File: src/rtl/regfile_wb_pkg.sv
// Shared types and widths for the register-file writeback arbiter.
// Latency: none (types and constants only).
// Backpressure: not applicable.
package regfile_wb_pkg;

  localparam int DATA_LENGTH = 64;
  localparam int ADDRESS     = 5;

  // x31 reads as zero; writes to it are consumed but never reach the regfile.
  localparam logic [ADDRESS-1:0] XZR = 5'd31;

  typedef struct packed {
    logic [ADDRESS-1:0]     rd;
    logic [DATA_LENGTH-1:0] data;
  } wb_req_t;

  typedef enum logic {
    SRC_ALU = 1'b0,
    SRC_MEM = 1'b1
  } wb_src_t;

endpackage

File: src/rtl/wb_skid_buffer.sv
// One-entry writeback holding buffer with a valid/ready handshake.
// Latency: captured entry is visible on o_req the cycle after the transfer edge.
// Backpressure: o_ready = !full || granted, so a granted entry is refilled in the same cycle.
//
// Ports:
//   clk, reset   clock, asynchronous active-low reset
//   i_valid      requester has a writeback to hand over
//   o_ready      buffer accepts this cycle
//   i_req        rd/data, sampled only on a transfer
//   i_grant      arbiter picked this buffer; entry leaves at the next edge
//   o_full       buffer holds an entry
//   o_req        held rd/data
//   o_capture    transfer happens at the next edge
module wb_skid_buffer
  import regfile_wb_pkg::*;
(
  input  logic    clk,
  input  logic    reset,
  input  logic    i_valid,
  output logic    o_ready,
  input  wb_req_t i_req,
  input  logic    i_grant,
  output logic    o_full,
  output wb_req_t o_req,
  output logic    o_capture
);

  logic    r_full;
  wb_req_t r_req;
  logic    w_capture;

  assign o_ready   = !r_full || i_grant;
  assign w_capture = i_valid && o_ready;

  always_ff @(posedge clk or negedge reset) begin
    if (!reset) begin
      r_full <= 1'b0;
      r_req  <= '0;
    end else if (w_capture) begin
      r_full <= 1'b1;
      r_req  <= i_req;
    end else if (i_grant) begin
      r_full <= 1'b0;
    end
  end

  assign o_full    = r_full;
  assign o_req     = r_req;
  assign o_capture = w_capture;

endmodule

File: src/rtl/regfile_wb_arbiter.sv
// Shares the regfile write port between ALU and MEM writeback via two holding buffers.
// Latency: accepted at edge E, regfile write strobe registered after E+1 (uncontested).
// Backpressure: per-source ready drops only while its buffer is full and not granted.
//
// Ports:
//   clk, reset                    clock, asynchronous active-low reset
//   alu_valid/ready/rd/data       ALU writeback handshake
//   mem_valid/ready/rd/data       MEM (load) writeback handshake
//   RegWrite/WriteRegister/
//   WriteData                     registered regfile write port
//   busy_mask                     bit r set while a write to r is buffered or in the output stage
//
// Build option ARB_RR_EN: when defined, contested cycles use round-robin;
// otherwise MEM has priority and the ALU is forced through after STARVE_LIMIT losses.
module regfile_wb_arbiter
  import regfile_wb_pkg::*;
#(
  parameter int STARVE_LIMIT = 3
) (
  input  logic                   clk,
  input  logic                   reset,
  input  logic                   alu_valid,
  output logic                   alu_ready,
  input  logic [ADDRESS-1:0]     alu_rd,
  input  logic [DATA_LENGTH-1:0] alu_data,
  input  logic                   mem_valid,
  output logic                   mem_ready,
  input  logic [ADDRESS-1:0]     mem_rd,
  input  logic [DATA_LENGTH-1:0] mem_data,
  output logic                   RegWrite,
  output logic [ADDRESS-1:0]     WriteRegister,
  output logic [DATA_LENGTH-1:0] WriteData,
  output logic [2**ADDRESS-1:0]  busy_mask
);

  wb_req_t w_alu_in, w_mem_in, w_alu_req, w_mem_req, w_win;
  logic    w_alu_full, w_mem_full, w_alu_cap, w_mem_cap;
  logic    w_alu_grant, w_mem_grant, w_both;
  logic    w_grant_vld;
  wb_src_t w_grant_src;

  // Set when the ALU entry was captured before the MEM entry currently held.
  logic    r_alu_older;

  logic                   r_reg_write;
  logic [ADDRESS-1:0]     r_write_reg;
  logic [DATA_LENGTH-1:0] r_write_data;

  assign w_alu_in = '{rd: alu_rd, data: alu_data};
  assign w_mem_in = '{rd: mem_rd, data: mem_data};

  wb_skid_buffer u_alu_buf (
    .clk       (clk),
    .reset     (reset),
    .i_valid   (alu_valid),
    .o_ready   (alu_ready),
    .i_req     (w_alu_in),
    .i_grant   (w_alu_grant),
    .o_full    (w_alu_full),
    .o_req     (w_alu_req),
    .o_capture (w_alu_cap)
  );

  wb_skid_buffer u_mem_buf (
    .clk       (clk),
    .reset     (reset),
    .i_valid   (mem_valid),
    .o_ready   (mem_ready),
    .i_req     (w_mem_in),
    .i_grant   (w_mem_grant),
    .o_full    (w_mem_full),
    .o_req     (w_mem_req),
    .o_capture (w_mem_cap)
  );

  assign w_both = w_alu_full && w_mem_full;

`ifdef ARB_RR_EN
  wb_src_t r_rr_ptr;
`else
  localparam int CW = $clog2(STARVE_LIMIT + 1);
  localparam logic [CW-1:0] STARVE_MAX = CW'(STARVE_LIMIT);
  logic [CW-1:0] r_starve_cnt;
`endif

  always_comb begin
    w_grant_vld = 1'b0;
    w_grant_src = SRC_MEM;
    if (w_both) begin
      w_grant_vld = 1'b1;
      // Same destination: the older write must land first or the regfile ends up stale.
      if (w_alu_req.rd == w_mem_req.rd) begin
        w_grant_src = r_alu_older ? SRC_ALU : SRC_MEM;
      end else begin
`ifdef ARB_RR_EN
        w_grant_src = r_rr_ptr;
`else
        w_grant_src = (r_starve_cnt == STARVE_MAX) ? SRC_ALU : SRC_MEM;
`endif
      end
    end else if (w_alu_full) begin
      w_grant_vld = 1'b1;
      w_grant_src = SRC_ALU;
    end else if (w_mem_full) begin
      w_grant_vld = 1'b1;
      w_grant_src = SRC_MEM;
    end
  end

  assign w_alu_grant = w_grant_vld && (w_grant_src == SRC_ALU);
  assign w_mem_grant = w_grant_vld && (w_grant_src == SRC_MEM);
  assign w_win       = (w_grant_src == SRC_ALU) ? w_alu_req : w_mem_req;

  // A MEM capture makes the ALU entry older only if that ALU entry stays put;
  // a simultaneous capture (ALU empty or refilling) leaves MEM as the older one.
  always_ff @(posedge clk or negedge reset) begin
    if (!reset) begin
      r_alu_older <= 1'b0;
    end else if (w_mem_cap) begin
      r_alu_older <= w_alu_full && !w_alu_grant;
    end else if (w_alu_cap) begin
      r_alu_older <= 1'b0;
    end
  end

`ifdef ARB_RR_EN
  always_ff @(posedge clk or negedge reset) begin
    if (!reset) begin
      r_rr_ptr <= SRC_MEM;
    end else if (w_both) begin
      r_rr_ptr <= (w_grant_src == SRC_ALU) ? SRC_MEM : SRC_ALU;
    end
  end
`else
  // Saturates at the limit: a same-rd age win for MEM can keep the ALU waiting past it.
  always_ff @(posedge clk or negedge reset) begin
    if (!reset) begin
      r_starve_cnt <= '0;
    end else if (!w_alu_full || w_alu_grant) begin
      r_starve_cnt <= '0;
    end else if (w_mem_grant && (r_starve_cnt != STARVE_MAX)) begin
      r_starve_cnt <= r_starve_cnt + CW'(1);
    end
  end
`endif

  always_ff @(posedge clk or negedge reset) begin
    if (!reset) begin
      r_reg_write  <= 1'b0;
      r_write_reg  <= '0;
      r_write_data <= '0;
    end else if (w_grant_vld) begin
      r_reg_write  <= (w_win.rd != XZR);
      r_write_reg  <= w_win.rd;
      r_write_data <= w_win.data;
    end else begin
      r_reg_write  <= 1'b0;
    end
  end

  assign RegWrite      = r_reg_write;
  assign WriteRegister = r_write_reg;
  assign WriteData     = r_write_data;

  // Bit 31 stays clear: XZR never needs a read stall.
  always_comb begin
    busy_mask = '0;
    for (int r = 0; r < 2**ADDRESS - 1; r++) begin
      busy_mask[r] = (w_alu_full && (w_alu_req.rd == ADDRESS'(r))) ||
                     (w_mem_full && (w_mem_req.rd == ADDRESS'(r))) ||
                     (r_reg_write && (r_write_reg == ADDRESS'(r)));
    end
  end

endmodule

File: config.mk
export PLATFORM = ihp-sg13g2
export DESIGN_NAME = regfile_wb_arbiter
export DESIGN_NICKNAME = d
export VERILOG_FILES = /design/src/rtl/regfile_wb_pkg.sv /design/src/rtl/wb_skid_buffer.sv /design/src/rtl/regfile_wb_arbiter.sv
export SDC_FILE = /design/constraint.sdc
export NUM_CORES = 1
export LEC_CHECK = 0
export BUFFER_PORTS_ARGS = -buffer_cell sg13g2_buf_1
export CAP_MARGIN = 0
export CORE_MARGIN = 18
export CORE_UTILIZATION = 50
export CTS_BUF_LIST = sg13g2_buf_8
export DETAILED_ROUTE_END_ITERATION = 8
export PLACE_DENSITY = 0.75
export RECOVER_POWER = 50
export SKIP_CTS_REPAIR_TIMING = 1
export SLEW_MARGIN = 20
export SYNTH_ARGS = -nofsm -noshare
export SYNTH_HDL_FRONTEND = slang
export SYNTH_SLANG_ARGS = --single-unit
File: constraint.sdc
create_clock -name clk -period 3.1 [get_ports clk]
set_clock_uncertainty 0.2 [all_clocks]
set_input_delay 0.62 -clock clk [delete_from_list [all_inputs] [get_ports clk]]
set_output_delay 0.62 -clock clk [all_outputs]
set_load 0.02 [all_outputs]
# [After elaboration in Yosys (flattened, before gate mapping)]
# Cells that the tools add are included.
[word_totals] regBits=213 inputBits=142 out_inout_bits=104 elab_cells=299
[classes] add_sub_neg=1 n_eq_ne=94 mux=18 n_bitwise=1 reduce_logical=174
[ops] operator="$eq 5x5->1 const B" n=45
[ops] operator="$eq 5x4->1 const B" n=24
[ops] operator="$logic_and 1x1->1" n=100
[ops] operator="$mux 69" n=1
[ops] operator="$logic_or 1x1->1" n=64
[ops] operator="$eq 5x3->1 const B" n=12
[ops] operator="$eq 5x2->1 const B" n=6
[ops] operator="$eq 5x1->1 const B" n=3
[ops] operator="$logic_not 5->1" n=3
[ops] operator="$mux 1" n=15
[ops] operator="$reduce_bool 2->1" n=4
[ops] operator="$eq 5x5->1" n=1
[ops] operator="$ne 5x5->1 const B" n=1
[ops] operator="$mux 2" n=2
[ops] operator="$logic_not 1->1" n=3
[ops] operator="$add 2x1->2 const B" n=1
[ops] operator="$eq 2x2->1 const B" n=1
[ops] operator="$ne 2x2->1 const B" n=1
[ops] operator="$not 1->1" n=1

# [Depth between registers and ports, before layout]
[depth] depth_word=10 ltp_mapped=10

# [Hierarchy]
# From an unflattened synthesis, not the netlist that was laid out.
[unflattened] hier_cells=968 area_unflattened_um2=19396.0
[modules_own_cells] mod="wb_skid_buffer" instances=2 cells_each=151 area_each_um2=5083.9 seq_area_each_um2=3429.2
[modules_own_cells] mod="regfile_wb_arbiter" instances=1 cells_each=666 area_each_um2=9228.1 seq_area_each_um2=3576.2

# [Least setup slack after synthesis]
# No wires, ideal clock.
[synth_timing] path_kind="register to output" from="register u_mem_buf.r_req (netlist bit u_mem_buf.o_req[68])" to="output port alu_ready" arrival_ps=976 path_slack_ps=1304 stages_incl_launch_ff=8 path_cell_list="dfrbpq_1 > buf_4 > xor2_1 > or2_1 > buf_2 > o21ai_1 > buf_2 > nand3_1"
[synth_between] elab_chain_cells=6
[synth_rtl] item="start, declared" line_no="wb_skid_buffer.sv:29" source="wb_req_t r_req;"
[synth_rtl] item="start signal, assigned" line_no="wb_skid_buffer.sv:41" source="r_req <= i_req;"
[synth_rtl] item="$eq 5x5->1" line_no="regfile_wb_arbiter.sv:92" source="if (w_alu_req.rd == w_mem_req.rd) begin"
[synth_rtl] item="$mux 1" line_no="regfile_wb_arbiter.sv:92"
[synth_rtl] item="$mux 1" line_no="regfile_wb_arbiter.sv:89" source="if (w_both) begin"
[synth_rtl] item="$not 1->1"
[synth_rtl] item="$logic_and 1x1->1" line_no="regfile_wb_arbiter.sv:110" source="assign w_alu_grant = w_grant_vld && (w_grant_src == SRC_ALU);"
[synth_rtl] item="$logic_or 1x1->1" line_no="wb_skid_buffer.sv:32" source="assign o_ready = !r_full || i_grant;"
[synth_rtl] item="end, declared" line_no="regfile_wb_arbiter.sv:23" source="output logic alu_ready,"
# Every way passes these cells.

# [Worst setup path in the final report]
[layout_timing] from="register u_alu_buf.r_req (netlist bit u_alu_buf.o_req[66])" to="output port mem_ready"
[layout_between] elab_chain_cells=5
[layout_rtl] item="start, declared" line_no="wb_skid_buffer.sv:29"
[layout_rtl] item="start signal, assigned" line_no="wb_skid_buffer.sv:41"
[layout_rtl] item="$eq 5x5->1" line_no="regfile_wb_arbiter.sv:92"
[layout_rtl] item="$mux 1" line_no="regfile_wb_arbiter.sv:92"
[layout_rtl] item="$mux 1" line_no="regfile_wb_arbiter.sv:89"
[layout_rtl] item="$logic_and 1x1->1" line_no="regfile_wb_arbiter.sv:111" source="assign w_mem_grant = w_grant_vld && (w_grant_src == SRC_MEM);"
[layout_rtl] item="$logic_or 1x1->1" line_no="wb_skid_buffer.sv:32"
[layout_rtl] item="end, declared" line_no="regfile_wb_arbiter.sv:27" source="output logic mem_ready,"
# Every way passes these cells.

==> run_results.csv <==
group,metric,value,unit
drt,dr.pass1.iters,5,
drt,metal4_length,1130,µm
timing,slew-limit-headroom,0.842,
pwr,pwr-share-clk,0.182,
critical_path,cp_cell_sequence,"xnor2_1 > nand3_1 > o21ai_1 > a21o_1 > buf_1",
logic_synthesis,synthDistinctLibCells,30,
drt,antenna_left,0,
logic_synthesis,syn_avg_cell_area,18.7,µm²
cts,htree_levels,2,
drt,metal2_length,22600,µm
pwr,switching_share,0.236,
timing,drv_fanout,0,
critical_path,crit_path_start_kind,"flip-flop",
cts,clock-root-buffer,"buf_8",
timing,rsz0062_at_grt,"false",
drt,via_per_inst,6.39,
logic_synthesis,yosys_warnings,1,
critical_path,cp-end-kind,"output port",
pwr,peakVddDrop,9.60,mV
global_routing,grt_max_degree,9,
die,die_area,54900,µm²
placement,dp_hpwl,34400,µm
critical_path,critPathRequiredTime,2.28,ns
critical_path,cpMaxStageDelayCell,"o21ai_1",
logic_synthesis,ys_ff_latch,213,
pwr,switchingPower,1.92,mW
cells_and_area,diodes,0,
logic_synthesis,ys_seq_area_frac,0.531,
critical_path,critical_path.max_stage_delay,0.32,ns
cts,clk_pin_slew,0.04,ns
worst_hold_path,hp-class,"reg2reg",
die,die_w,234,µm
global_routing,gr-total-overflow,0,
die,core,38900,µm²
drt,wl_per_cell,31.0,µm
cells_and_area,final_nets,1519,
drt,wl,42700,µm
timing,fin_crit_sh,0.777,
pwr,p_int,6.19,mW
placement,routabilityCongestion,0.554,
drt,drt_iter0_drc,526,
cts,clkLatencyLatePin,0.27,ns
outcome,status,"finished clean",
die,taps,0,
critical_path,path_buf_inv,1,
drt,metal3_length,18900,µm
logic_synthesis,synthesis.nets,1193,
global_routing,antenna_found_initial,0,
critical_path,r2r_setup_slack,0.84,ns
global_routing,grt_pass1_vias,9185,
cts,cts_tree,"built",
global_routing,grt.total_usage,0.100,
timing,worst_pin_slew,0.395,ns
drt,drc_errors,0,
pwr,seqPwrFrac,0.604,
cts,clock_sinks,213,
drt,vias,8803,
die,fp-row-count,52,
die,ios,246,
cts,numCtsBuffers,32,
pwr,pwr-share-comb,0.215,
cells_and_area,areaGrowthSynthToFinish,13.3,%
timing,setup_viol,0,
logic_synthesis,syn_inst,1051,
critical_path,crit_type,"reg2out",
logic_synthesis,synth_ff_type,"dfrbpq_1",
cells_and_area,utilization,0.573,
die,die_y,234,µm
die,initial_core_util,0.506,
placement,io_buffers,244,
cells_and_area,drive_gt1_frac,0.0283,
timing,tns,0,ns
cts,cts_buffer_depth,3,
flow_run,max-cap-violations,0,
pwr,p_leak,1170,nW
global_routing,grt_pass1_wl,65100,µm
timing,period_needed,2.41,ns
timing,slew_violations,0,
timing,hold_violations,0,
critical_path,cp_data_arrival_time,1.59,ns
timing,fmax,415,MHz
critical_path,cp_top_family,"compound AO/OA/AOI/OAI gates",
critical_path,critPathMaxFanout,8,
pwr,pwr_density_cell,364,nW/µm²
logic_synthesis,synthesis.area,19700,µm²
==> routing by layer <==
layer   share of wire  track usage
Metal5              0            0
Metal3           0.44        0.158
Metal4          0.026     0.000796
Metal2           0.53        0.252
==> synth_stat cells (3+ instances only) <==
cell,instances,area [µm²]
mux2_1,143,2590
dfrbpq_1,213,10400
nand2b_1,9,81.6
inv_1,8,43.5
and2_1,69,626
xnor2_1,3,43.5
nand3_1,3,27.2
buf_4,20,290
buf_2,21,191
nor2b_1,71,644
a21o_1,69,876
buf_8,8,189
nor2_1,22,160
and4_1,4,58.1
o21ai_1,205,1860
buf_1,45,327
nand2_1,75,544
nor3_1,11,99.8
a22oi_1,31,336
a21oi_1,5,45.4
==> power groups by stage <==
stage / clock network (mW) / logic, mW / registers [mW]
after floorplan: 0 / 1.20 / 4.92
after global placement: 0 / 1.70 / 4.93
after detailed placement: 0 / 1.74 / 4.94
after CTS: 1.47 / 1.75 / 4.91
after global routing: 1.58 / 1.90 / 4.96
final: 1.47 / 1.74 / 4.90
==> cells in the final DEF, fill, tap and decap left out, drive strengths merged, types with 3 or more instances in the layout <==
master	count
nand2	75
buf	420
a22oi	31
mux2	143
and2	69
inv	8
a21oi	7
nor2b	71
and4	4
nand2b	9
nor2	23
nor3	11
a21o	69
nand3	3
dfrbpq	213
o21ai	205
xnor2	3
==> through the flow <==
stage | total power [mW] | setup slack, ns | instance area, µm² | cells | hold WS [ns]
floorplan | 6.12 | 1.30 | 19700 | 1051 | 0.0845
global placement | 6.63 | 0.906 | 21500 | 1343 | 0.0936
detailed placement | 6.67 | 0.856 | 21500 | 1343 | 0.0986
CTS | 8.12 | 0.718 | 22300 | 1377 | 0.0996
global route | 8.44 | 0.587 | 22300 | 1377 | 0.105
finish | 8.11 | 0.690 | 22300 | 1377 | 0.107
==> flip-flops by register name, indices dropped and copies added (netlist names) <==
register / cells
RegWrite: 1
WriteData: 64
WriteRegister: 5
r_alu_older: 1
r_starve_cnt: 2
u_alu_buf.o_full: 1
u_alu_buf.o_req: 69
u_mem_buf.o_full: 1
u_mem_buf.o_req: 69
==> area by class of cell <==
| class | count | area, µm² |
|---|---|---|
| inverter | 8 | 43.5 |
| fill | 2038 | 16600 |
| timing repair buffer | 386 | 2810 |
| clock buffer | 34 | 802 |
| multi-input combinational | 735 | 8180 |
| tie | 1 | 7.26 |
| sequential | 213 | 10400 |
==> cell families after synthesis <==
kind of cell	count (synthesis)	synth area share
AOI/OAI and AO/OA	313	0.161
and+or+nand+nor	274	0.120
DFF	213	0.531
muxes	143	0.132
buffers and inverters	102	0.0529
xor gates and xnor gates	5	0.00369
other	1	0.000369
==> final timing paths <==
check	from	to	cells past startpoint
worst max-delay path	u_alu_buf.o_req[66]	mem_ready	5
worst min-delay path	u_alu_buf.o_req[42]	WriteData[42]	1
worst max register to register	u_alu_buf.o_req[66]	u_mem_buf.o_req[30]	9
worst min register to register	u_alu_buf.o_req[42]	WriteData[42]	1
max in group asynchronous	reset	WriteData[8]	5
min in group asynchronous	reset	u_mem_buf.o_req[45]	2
(Power assumes the default switching activity.)
